==> config.mk <==
export PLATFORM = ihp-sg13g2
export DESIGN_NAME = axis_frame_rr_arbiter
export DESIGN_NICKNAME = d
export VERILOG_FILES = /design/src/rtl/axis_arbiter_pkg.sv /design/src/rtl/rr_priority_encoder.sv /design/src/rtl/axis_frame_rr_arbiter.sv
export SDC_FILE = /design/constraint.sdc
export NUM_CORES = 1
export LEC_CHECK = 0
export ABC_AREA = 1
export ABC_CLOCK_PERIOD_IN_PS = 2300
export BUFFER_PORTS_ARGS = -buffer_cell sg13g2_buf_1
export CAP_MARGIN = 20
export CORE_AREA = 18 18 172 175
export CTS_CLUSTER_DIAMETER = 60
export DETAILED_ROUTE_END_ITERATION = 8
export DIE_AREA = 0 0 190 193
export HOLD_SLACK_MARGIN = 0.15
export PLACE_DENSITY_LB_ADDON = 0.2
export SYNTH_ARGS = -nofsm -noshare
export SYNTH_HDL_FRONTEND = slang
export SYNTH_HIERARCHICAL = 1
export SYNTH_SLANG_ARGS = --single-unit
==> constraint.sdc <==
create_clock -name clk_s_axis_i -period 2.3 [get_ports clk_s_axis_i]
set_input_delay 0.345 -clock clk_s_axis_i [delete_from_list [all_inputs] [get_ports clk_s_axis_i]]
set_output_delay 0.345 -clock clk_s_axis_i [all_outputs]
set_load 0.02 [all_outputs]
==> src/rtl/axis_arbiter_pkg.sv <==
// Shared types and the rotating priority search used by the frame arbiter.
// rr_next works on a fixed 16-wide request vector; callers zero-extend.
package axis_arbiter_pkg;

    localparam int RR_MAX_REQ = 16;
    localparam int RR_IDX_W   = 4;

    typedef enum logic {
        IDLE,
        LOCKED
    } arb_state_t;

    typedef struct packed {
        logic                found;
        logic [RR_IDX_W-1:0] idx;
    } rr_result_t;

    // First set request found scanning upward from (last + 1) mod n.
    function automatic rr_result_t rr_next(
        input logic [RR_MAX_REQ-1:0] req,
        input logic [RR_IDX_W-1:0]   last,
        input int                    n
    );
        rr_result_t res;
        int         cand;
        res = '0;
        for (int k = 1; k <= RR_MAX_REQ; k++) begin
            cand = (int'(last) + k) % n;
            if (k <= n && !res.found && req[cand[RR_IDX_W-1:0]]) begin
                res.found = 1'b1;
                res.idx   = cand[RR_IDX_W-1:0];
            end
        end
        return res;
    endfunction

endpackage

==> src/rtl/rr_priority_encoder.sv <==
// Combinational round-robin pick: next requester after last_grant_i that is asking.
module rr_priority_encoder
    import axis_arbiter_pkg::*;
#(
    parameter int NUM_REQ = 4,
    parameter int IDX_W   = 2
) (
    input  logic [NUM_REQ-1:0] req_i,
    input  logic [IDX_W-1:0]   last_grant_i,
    output logic [IDX_W-1:0]   next_idx_o,
    output logic               valid_o
);

    logic [RR_MAX_REQ-1:0] req_ext;
    logic [RR_IDX_W-1:0]   last_ext;
    rr_result_t            res;

    always_comb begin
        req_ext                 = '0;
        req_ext[NUM_REQ-1:0]    = req_i;
        last_ext                = '0;
        last_ext[IDX_W-1:0]     = last_grant_i;
        res                     = rr_next(req_ext, last_ext, NUM_REQ);
        next_idx_o              = res.idx[IDX_W-1:0];
        valid_o                 = res.found;
    end

endmodule

==> src/rtl/axis_frame_rr_arbiter.sv <==
// Frame-granular round-robin arbiter sharing one AXI-Stream NI injection port.
// One bubble cycle per frame for arbitration, then zero-latency pass-through until TLAST.
module axis_frame_rr_arbiter
    import axis_arbiter_pkg::*;
#(
    parameter int NUM_REQ     = 4,
    parameter int TDATA_WIDTH = 64,
    parameter int TDEST_WIDTH = 4,
    parameter int TID_WIDTH   = 2
) (
    input  logic                           clk_s_axis_i,
    input  logic                           rst_s_axis_ni,
    input  logic [NUM_REQ-1:0]             s_axis_tvalid_i,
    output logic [NUM_REQ-1:0]             s_axis_tready_o,
    input  logic [NUM_REQ*TDATA_WIDTH-1:0] s_axis_tdata_i,
    input  logic [NUM_REQ-1:0]             s_axis_tlast_i,
    input  logic [NUM_REQ*TDEST_WIDTH-1:0] s_axis_tdest_i,
    output logic                           m_axis_tvalid_o,
    input  logic                           m_axis_tready_i,
    output logic [TDATA_WIDTH-1:0]         m_axis_tdata_o,
    output logic                           m_axis_tlast_o,
    output logic [TDEST_WIDTH-1:0]         m_axis_tdest_o,
    output logic [TID_WIDTH-1:0]           m_axis_tid_o,
    output logic [31:0]                    frames_sent_o
);

    localparam int IDX_W = (NUM_REQ > 1) ? $clog2(NUM_REQ) : 1;

    // Handshake: a beat moves on a cycle where m_axis_tvalid_o and m_axis_tready_i
    // are both high; TREADY reaches only the granted source, and only while LOCKED.

    arb_state_t       state_q, state_d;
    logic [IDX_W-1:0] grant_q, grant_d;
    logic [IDX_W-1:0] last_grant_q, last_grant_d;
    logic [31:0]      frames_q, frames_d;

    logic [IDX_W-1:0] enc_idx;
    logic             enc_valid;

    logic                   m_tvalid;
    logic [NUM_REQ-1:0]     s_tready;
    logic [TDATA_WIDTH-1:0] m_tdata;
    logic                   m_tlast;
    logic [TDEST_WIDTH-1:0] m_tdest;
    logic [TID_WIDTH-1:0]   m_tid;
    logic                   frame_done;

    rr_priority_encoder #(
        .NUM_REQ (NUM_REQ),
        .IDX_W   (IDX_W)
    ) u_rr_enc (
        .req_i        (s_axis_tvalid_i),
        .last_grant_i (last_grant_q),
        .next_idx_o   (enc_idx),
        .valid_o      (enc_valid)
    );

    // Outputs are forced to zero outside LOCKED so reset and bubble cycles look idle.
    always_comb begin
        m_tvalid = 1'b0;
        s_tready = '0;
        m_tdata  = '0;
        m_tlast  = 1'b0;
        m_tdest  = '0;
        m_tid    = '0;
        if (state_q == LOCKED) begin
            m_tvalid          = s_axis_tvalid_i[grant_q];
            s_tready[grant_q] = m_axis_tready_i;
            m_tdata           = s_axis_tdata_i[int'(grant_q)*TDATA_WIDTH +: TDATA_WIDTH];
            m_tlast           = s_axis_tlast_i[grant_q];
            m_tdest           = s_axis_tdest_i[int'(grant_q)*TDEST_WIDTH +: TDEST_WIDTH];
            m_tid             = TID_WIDTH'(grant_q);
        end
    end

    assign frame_done = m_tvalid & m_axis_tready_i & m_tlast;

    always_comb begin
        state_d      = state_q;
        grant_d      = grant_q;
        last_grant_d = last_grant_q;
        frames_d     = frames_q;
        case (state_q)
            IDLE: begin
                if (enc_valid) begin
                    grant_d = enc_idx;
                    state_d = LOCKED;
                end
            end
            LOCKED: begin
                if (frame_done) begin
                    state_d      = IDLE;
                    last_grant_d = grant_q;
                    frames_d     = frames_q + 32'd1;
                end
            end
            default: state_d = IDLE;
        endcase
    end

    // last_grant resets to the top index so requester 0 has first priority.
    always_ff @(posedge clk_s_axis_i or negedge rst_s_axis_ni) begin
        if (!rst_s_axis_ni) begin
            state_q      <= IDLE;
            grant_q      <= '0;
            last_grant_q <= IDX_W'(NUM_REQ - 1);
            frames_q     <= '0;
        end else begin
            state_q      <= state_d;
            grant_q      <= grant_d;
            last_grant_q <= last_grant_d;
            frames_q     <= frames_d;
        end
    end

    assign m_axis_tvalid_o = m_tvalid;
    assign s_axis_tready_o = s_tready;
    assign m_axis_tdata_o  = m_tdata;
    assign m_axis_tlast_o  = m_tlast;
    assign m_axis_tdest_o  = m_tdest;
    assign m_axis_tid_o    = m_tid;
    assign frames_sent_o   = frames_q;

endmodule

==> results of run 1 <==
power by group through the flow:
stage	clock network (µW)	logic [µW]	registers [µW]
finish	458	2900	1020
global route	495	3180	1030
floorplan	0	1900	1020
global placement	0	2920	1030
detailed placement	0	2910	1030
CTS	469	2920	1020
layout make-up:
class	count	area, µm²
multi-input combinational	430	4140
timing repair buffer	451	3290
clock buffer	9	212
inverter	105	591
clock inverter	3	16.3
sequential	37	1810
fill	1601	13700
worst max-delay path by stage:
stage	startpoint	endpoint	slack (ns)	depth (start not counted)
2_1_floorplan	m_axis_tready_i	frames_sent_o[23]	0.72	10
3_3_place_gp	m_axis_tready_i	frames_sent_o[23]	0.35	10
3_5_place_dp	m_axis_tready_i	frames_sent_o[23]	0.30	10
4_1_cts	grant_q[1]	m_axis_tdata_o[44]	0.17	10
5_1_grt	grant_q[1]	m_axis_tdata_o[61]	0.01	10
6_report	grant_q[1]	m_axis_tdata_o[33]	0.20	9
cells by family after synthesis:
family,synth area share [%]
buffers and inverters,14.4
flip-flops,26.1
AND/OR/NAND/NOR,29.0
AO/OA/AOI/OAI,25.7
XOR/XNOR,4.80
layout by cell type (no fill, tap or decap), drive strengths merged:
cell    count
nor2b       6
nor3        9
a221oi     68
a21oi      17
nor4        2
nand2b      2
xor2        6
nand2     117
xnor2      17
nand3      13
dfrbpq     37
nand4       6
buf       460
o21ai      70
nor2       97
inv       108
metrics by stage:
| stage | cell area, µm² | util, % | hold slack, ns |
|---|---|---|---|
| after CTS | 10100 | 42.3 | 0.276 |
| after global routing | 10100 | 42.3 | 0.293 |
| after detailed placement | 9840 | 41.3 | 0.269 |
| final | 10100 | 42.3 | 0.273 |
| after global placement | 9840 | 41.3 | 0.272 |
| after floorplan | 6950 | - | 0.268 |
per-layer routing:
| metal | track usage, % | vias up | wire (µm) |
|---|---|---|---|
| Metal3 | 16.6 | 170 | 13600 |
| Metal4 | 0 | 4 | 1140 |
| Metal1 | - | 2922 | - |
| Metal2 | 25.7 | 2530 | 14500 |
| Metal5 | 0 | - | 19 |
flip-flops by register name, indices dropped and copies added (netlist names):
register and cells:
frames_sent_o 32, grant_q 2, last_grant_q 2, state_q 1
critical path: stages, from the launching register on:
cell	delay (ns)
dfrbpq_1	0.23
buf_1	0.13
nor2_1	0.13
buf_1	0.20
buf_1	0.18
buf_1	0.15
buf_1	0.19
a221oi_1	0.14
nor2_1	0.08
buf_1	0.14
==> flow_summary.yaml, run 1 <==
timing:
  drv_slew: 0
  slew_headroom_pct: 89.5
  fin_setup_tns_ns: 0
  hold_viol_final: 0
  worst_slack_ns: 0.200
  clock_skew_ns: 0.00328
  rsz0062_at_grt: "false"
  tightest_slew_ns: 0.264
  finalCritPeriodShare_pct: 91.3
  finalSetupViolCount: 0
  post-route-min-period_ns: 2.10
  drv_fanout: 0
  max_freq_mhz: 476
drt:
  wl_per_cell_um: 28.3
  drtAntennaViolNets: 0
  dr.pass1.iters: 5
  wl_mm: 29.3
  drt_iter0_drc: 291
  num_vias: 5626
  drc: 0
  via_per_inst: 5.44
logic_synthesis:
  synthFlopType: "dfrbpq_1"
  synthTopCellsByCount: "104 x nand2_1, 102 x inv_1, 90 x nor2_1"
  yosysWarnings: 4
  yosysSeqAreaShare_pct: 26.1
  synthDistinctLibCells: 28
  synthTopCellsByArea: "dfrbpq_1 26%, a221oi_1 14%, nand2_1 11%"
  syn_area_um2: 6950
  synth_nets: 897
  yosys.cell_count.top_type: "nand2_1"
  ys_ff_latch: 37
  yosysTopAreaCellShare_pct: 26.1
  synth_top_area_cell: "dfrbpq_1"
  netlist_instances: 614
  syn_avg_cell_area_um2: 11.3
pwr:
  pwr_density_cell_nw_per_um2: 434
  sw_frac_of_total_pct: 49.5
  power_switching_uw: 2170
  p_int_uw: 2210
  p_leak_uw: 0.889
  clockPowerShare_pct: 10.5
  p_comb_share_pct: 66.3
  power_uw: 4370
  vdd_drop_max_mv: 4.27
  seq_power_share_pct: 23.2
die:
  core_region_area_um2: 23800
  die_h_um: 193
  die_x_um: 190
  die_area_um2: 36700
  initial_core_util_pct: 29.2
  n_tap_cell: 0
  io_pins: 391
  num_rows: 41
global_routing:
  grt_usage_pct: 10.3
  grt_max_degree: 9
  grt_overflow: 0
  antenna_found_initial: 0
  grt_pass1_wl_mm: 42.1
  grt_pass1_vias: 5629
cells_and_area:
  final_cells: 1035
  drive_gt1_share_pct: 4.06
  area_growth_pct: 44.8
  diodes: 0
  nets: 1317
setup_path:
  worstReg2RegEnd: "frames_sent_o[23]"
  ff2ff_setup_slack_ns: 0.40
  crit_fanout: 8
  arrival_ns: 1.75
  crit_path_end_kind: "output pin"
  r2r_start: "grant_q[1]"
  cp_data_required_time_ns: 1.96
  path_class: "reg -> out"
  start_kind: "flip-flop"
  r2r_cells: 11
place:
  gp_congestion: 0.603
  dp_slack_ns: 0.303
  numPlacedInstances: 1023
  dp_hpwl_mm: 26.2
  io_buffers: 390
clock_network:
  cts_resized: 0
  clockBufferDepth: 2
  insertion_delay_ns: 0.17
  clock_sinks: 37
  postCtsSetupRepairBufs: 0
  cts_root_buf: "buf_8"
  cts_buffers: 9
  hold_buffers: 0
  htreeDepth: 3
  cts_tree: "built"
  clkSlewWorstSetupHoldPaths_ns: 0.03
min_path:
  hold_path_end: "frames_sent_o[31]"
  hold_start: "frames_sent_o[31]"
  min_path_cells: 1
  hp-class: "reg -> reg"
outcome:
  status: "finished, final reports clean"
flow_run:
  maxCapViolCount: 0
Note: power is estimated with default switching activity, not from simulation.
==> run 2, diff against run 1 <==
--- a/config.mk
+++ b/config.mk
@@ -9,10 +9,10 @@
 export ABC_CLOCK_PERIOD_IN_PS = 2300
 export BUFFER_PORTS_ARGS = -buffer_cell sg13g2_buf_1
 export CAP_MARGIN = 20
-export CORE_AREA = 18 18 172 175
+export CORE_AREA = 18 18 148 203
 export CTS_CLUSTER_DIAMETER = 60
 export DETAILED_ROUTE_END_ITERATION = 8
-export DIE_AREA = 0 0 190 193
+export DIE_AREA = 0 0 166 221
 export HOLD_SLACK_MARGIN = 0.15
 export PLACE_DENSITY_LB_ADDON = 0.2
 export SYNTH_ARGS = -nofsm -noshare
==> flow_summary.yaml, run 2 (same netlist as run 1, synthesis figures left out) <==
setup_path:
  path_common_cell: "buf_1"
  path_class: "reg -> out"
  start_kind: "flip-flop"
  cp-startpoint: "grant_q[0]"
  critPathMaxStageDelay_ns: 0.26
  arrival_ns: 1.73
  cp_data_required_time_ns: 1.96
  ff2ff_setup_slack_ns: 0.33
  r2r_start: "grant_q[1]"
  crit_chain: "nor2_2, buf_1, buf_1, buf_1, buf_1, nand2_1, o21ai_1, a221oi_1, nor2_1, buf_1"
  crit_slowest_cell: "dfrbpq_1"
  worstReg2RegEnd: "frames_sent_o[23]"
  r2r_cells: 11
  crit_fanout: 8
  crit_path_end_kind: "output pin"
place:
  dp_hpwl_mm: 26.2
  gp_congestion: 0.680
  dp_slack_ns: 0.333
  io_buffers: 390
clock_network:
  cts_tree: "built"
  postCtsSetupRepairBufs: 0
  hold_buffers: 0
  clock_sinks: 37
  clockBufferDepth: 2
  cts_buffers: 9
  cts_root_buf: "buf_8"
  htreeDepth: 3
  clkSlewWorstSetupHoldPaths_ns: 0.03
  insertion_delay_ns: 0.17
  cts_resized: 0
timing:
  drv_fanout: 0
  drv_slew: 0
  rsz0062_at_grt: "false"
  finalCritPeriodShare_pct: 90.3
  worst_slack_ns: 0.224
  finalSetupViolCount: 0
  tightest_slew_ns: 0.294
  slew_headroom_pct: 88.3
  fin_setup_tns_ns: 0
  clock_skew_ns: 0.00165
  hold_viol_final: 0
  post-route-min-period_ns: 2.08
  max_freq_mhz: 482
drt:
  wl_per_cell_um: 28.2
  num_vias: 5568
  via_per_inst: 5.36
  wl_mm: 29.3
  metal4_wirelength_um: 682
  drt_iter0_drc: 378
  drtAntennaViolNets: 0
  metal2Wirelength_mm: 13.8
  dr_wl_metal3_mm: 14.7
  drc: 0
  dr.pass1.iters: 4
die:
  die_area_um2: 36700
  num_rows: 48
  initial_core_util_pct: 29.6
  core_region_area_um2: 23500
  die_h_um: 221
  die_x_um: 166
  n_tap_cell: 0
  io_pins: 391
global_routing:
  grt_max_degree: 9
  grt_pass1_wl_mm: 42.1
  antenna_found_initial: 0
  grt_usage_pct: 10.4
  grt_pass1_vias: 5585
  grt_overflow: 0
pwr:
  power_uw: 4380
  vdd_drop_max_mv: 5.81
  pwr_density_cell_nw_per_um2: 435
  p_leak_uw: 0.861
cells_and_area:
  drive_gt1_share_pct: 3.76
  area_growth_pct: 44.8
  final_common_cell: "buf_1"
  utilization_pct: 42.8
  final_cell_mix: "454 x buf_1, 105 x inv_1, 104 x nand2_1"
  largest_reg_flops: 32
  diodes: 0
  nets: 1320
min_path:
  hold_start: "frames_sent_o[31]"
  hold_path_end: "frames_sent_o[31]"
  hp-class: "reg -> reg"
  min_path_cells: 1
outcome:
  status: "finished, final reports clean"
flow_run:
  maxCapViolCount: 0
run 2: cell types whose count changed in the layout (fill, tap and decap cells not counted), sizes merged:
cell / before / now
buf: 460 / 463
run 2: worst max-delay path, delay by kind of cell, from the launching register on:
family | cells | cell delay, ns
AND/OR/NAND/NOR | 3 | 0.30
flip-flops | 1 | 0.26
buffers and inverters | 5 | 0.87
AO/OA/AOI/OAI | 2 | 0.11
run 2: per-layer routing:
layer	global-route usage (%)	part of all wire, %	up-vias
Metal3	18.1	50	109
Metal1	-	-	2921
Metal5	0	0.34	-
Metal2	24.0	47	2534
Metal4	0.189	2.3	4
run 2: where the power goes:
group	switching, µW	internal (µW)
Clock	165	290
Sequential	52.2	959
Combinational	1970	943
Total	2180	2190
run 2: stage by stage:
step                hold slack [ns]  area [µm²]  instances
floorplan                     0.268        6950        614
global placement              0.272        9840       1026
detailed placement            0.279        9840       1026
CTS                           0.282       10100       1038
global route                  0.303       10100       1038
finish                        0.280       10100       1038
run 2: area by class of cell:
class                           instances  area [µm²]
Clock buffer                            9         212
Multi-Input combinational cell        430        4140
Inverter                              105         591
Sequential cell                        37        1810
Fill cell                            1625       13400
Timing Repair Buffer                  454        3290
Clock inverter                          3        16.3
run 2: worst max path at each step:
stage,end,slack (ns),cells past startpoint
finish,m_axis_tdata_o[49],0.22,10
global route,m_axis_tdata_o[49],0.04,10
CTS,m_axis_tdata_o[51],0.23,10
detailed placement,frames_sent_o[23],0.33,10
global placement,frames_sent_o[23],0.37,10
floorplan,frames_sent_o[23],0.72,10
==> run 3, diff against run 2 <==
--- a/config.mk
+++ b/config.mk
@@ -6,7 +6,7 @@
 export NUM_CORES = 1
 export LEC_CHECK = 0
 export ABC_AREA = 1
-export ABC_CLOCK_PERIOD_IN_PS = 2300
+export ABC_CLOCK_PERIOD_IN_PS = 2110
 export BUFFER_PORTS_ARGS = -buffer_cell sg13g2_buf_1
 export CAP_MARGIN = 20
 export CORE_AREA = 18 18 148 203
==> constraint.sdc (replaced) <==
create_clock -name clk_s_axis_i -period 2.11 [get_ports clk_s_axis_i]
set_input_delay 0.3165 -clock clk_s_axis_i [delete_from_list [all_inputs] [get_ports clk_s_axis_i]]
set_output_delay 0.3165 -clock clk_s_axis_i [all_outputs]
set_load 0.02 [all_outputs]
==> flow_summary.yaml, run 3 (same netlist as run 1, synthesis figures left out) <==
outcome:
  status: "finished, final reports clean"
clock_network:
  htreeDepth: 3
  clkSlewWorstSetupHoldPaths_ns: 0.03
  clockBufferDepth: 2
  cts_tree: "built"
  cts_root_buf: "buf_8"
  cts_buffers: 9
  clock_sinks: 37
  insertion_delay_ns: 0.17
cells_and_area:
  final_cell_mix: "455 x buf_1, 105 x inv_1, 104 x nand2_1"
  final_common_cell: "buf_1"
  drive_gt1_share_pct: 4.49
  area_growth_pct: 46.0
  nets: 1329
  diodes: 0
  utilization_pct: 43.2
  largest_reg_flops: 32
drt:
  wl_mm: 29.3
  num_vias: 5624
  drt_iter0_drc: 276
  metal4_wirelength_mm: 1.31
  dr.pass1.iters: 5
  metal2Wirelength_mm: 13.5
  drc: 0
  wl_per_cell_um: 28.0
  drtAntennaViolNets: 0
  dr_wl_metal3_mm: 14.6
  via_per_inst: 5.37
global_routing:
  grt_overflow: 0
  grt_use_metal4_pct: 0.302
  grt_pass1_wl_mm: 42.3
  use_metal3_pct: 17.9
  antenna_found_initial: 0
  grt_pass1_vias: 5556
  grt_usage_pct: 10.5
  grt_max_degree: 9
  grt_use_metal2_pct: 24.5
  grt_most_used_layer: "Metal2"
min_path:
  hold_start: "frames_sent_o[31]"
  min_path_cells: 1
  hold_path_end: "frames_sent_o[31]"
  hp-class: "reg -> reg"
timing:
  drv_fanout: 0
  finalSetupViolCount: 0
  rsz0062_at_grt: "false"
  post-route-min-period_ns: 1.94
  hold_viol_final: 0
  tightest_slew_ns: 0.265
  slew_headroom_pct: 89.4
  fin_setup_tns_ns: 0
  drv_slew: 0
  clock_skew_ns: 0.00302
  finalCritPeriodShare_pct: 92.1
  max_freq_mhz: 515
place:
  dp_hpwl_mm: 26.3
  gp_congestion: 0.674
  io_buffers: 390
die:
  die_h_um: 221
  num_rows: 48
  die_area_um2: 36700
  die_x_um: 166
  io_pins: 391
  core_region_area_um2: 23500
  n_tap_cell: 0
  initial_core_util_pct: 29.6
setup_path:
  cp_data_required_time_ns: 1.79
  arrival_ns: 1.63
  path_class: "reg -> out"
  start_kind: "flip-flop"
  r2r_cells: 14
  crit_fanout: 8
  worstReg2RegEnd: "frames_sent_o[18]"
  r2r_start: "grant_q[1]"
  ff2ff_setup_slack_ns: 0.24
  crit_path_end_kind: "output pin"
pwr:
  p_int_uw: 2420
  vdd_drop_max_mv: 8.46
  p_comb_share_pct: 66.6
  sw_frac_of_total_pct: 49.6
  p_leak_uw: 0.863
  power_switching_uw: 2380
  clockPowerShare_pct: 10.4
  seq_power_share_pct: 23.0
  pwr_density_cell_nw_per_um2: 473
flow_run:
  maxCapViolCount: 0
run 3: cell count changes in the layout (fill, tap and decap cells not counted), sizes merged:
| cell | before | now |
|---|---|---|
| buf | 463 | 472 |
run 3: what timing repair did:
| action | 4_1_cts | 5_1_grt |
|---|---|---|
| hold endpoints to repair | 0 | 0 |
| gates resized for setup | 0 | 4 |
| setup endpoints to repair | 0 | 20 |
| hold buffers | 0 | 0 |
| setup buffers | 0 | 2 |
run 3: worst max-delay path by stage:
stage / from / to / slack (ns) / cells past startpoint
2_1_floorplan: frames_sent_o[3] / frames_sent_o[23] / 0.55 / 9
3_3_place_gp: grant_q[0] / m_axis_tdata_o[11] / 0.26 / 10
3_5_place_dp: grant_q[0] / m_axis_tdata_o[11] / 0.26 / 10
4_1_cts: grant_q[0] / m_axis_tdata_o[11] / 0.07 / 10
5_1_grt: grant_q[0] / frames_sent_o[18] / 0.005 / 15
6_report: grant_q[0] / m_axis_tdata_o[26] / 0.17 / 9
run 3: per-layer routing:
layer / share of wire [%] / up-vias
Metal5: 0.078 / -
Metal4: 4.5 / 2
Metal3: 50 / 176
Metal2: 46 / 2510
Metal1: - / 2936
run 3: worst max-delay path, stage by stage (launching register included):
cell and delay [ns]:
dfrbpq_1 0.27, inv_4 0.07, nor2_1 0.10, buf_1 0.18
buf_2 0.16, buf_1 0.15, buf_1 0.19, a221oi_1 0.12
nor2_1 0.08, buf_1 0.14
run 3: layout make-up:
cell class | count | area, µm²
Fill cell | 1583 | 13400
Multi-Input combinational cell | 430 | 4140
Timing Repair Buffer | 463 | 3380
Sequential cell | 37 | 1810
Inverter | 105 | 591
Clock buffer | 9 | 212
Clock inverter | 3 | 16.3
run 3: power groups by stage:
stage	combinational, µW	clock [µW]	sequential, µW
3_5_place_dp	3190	0	1110
3_3_place_gp	3210	0	1110
5_1_grt	3510	536	1110
4_1_cts	3200	508	1100
6_report	3200	500	1100
2_1_floorplan	2070	0	1110
run 3: per-stage QoR:
step / hold slack (ns) / area [µm²] / worst slack, ns / std cells / total power, µW
2_1_floorplan: 0.268 / 6950 / 0.549 / 614 / 3190
3_3_place_gp: 0.271 / 9900 / 0.265 / 1033 / 4330
3_5_place_dp: 0.272 / 9900 / 0.259 / 1033 / 4300
4_1_cts: 0.280 / 10100 / 0.0706 / 1045 / 4810
5_1_grt: 0.301 / 10200 / 0.00533 / 1047 / 5160
6_report: 0.275 / 10200 / 0.167 / 1047 / 4800
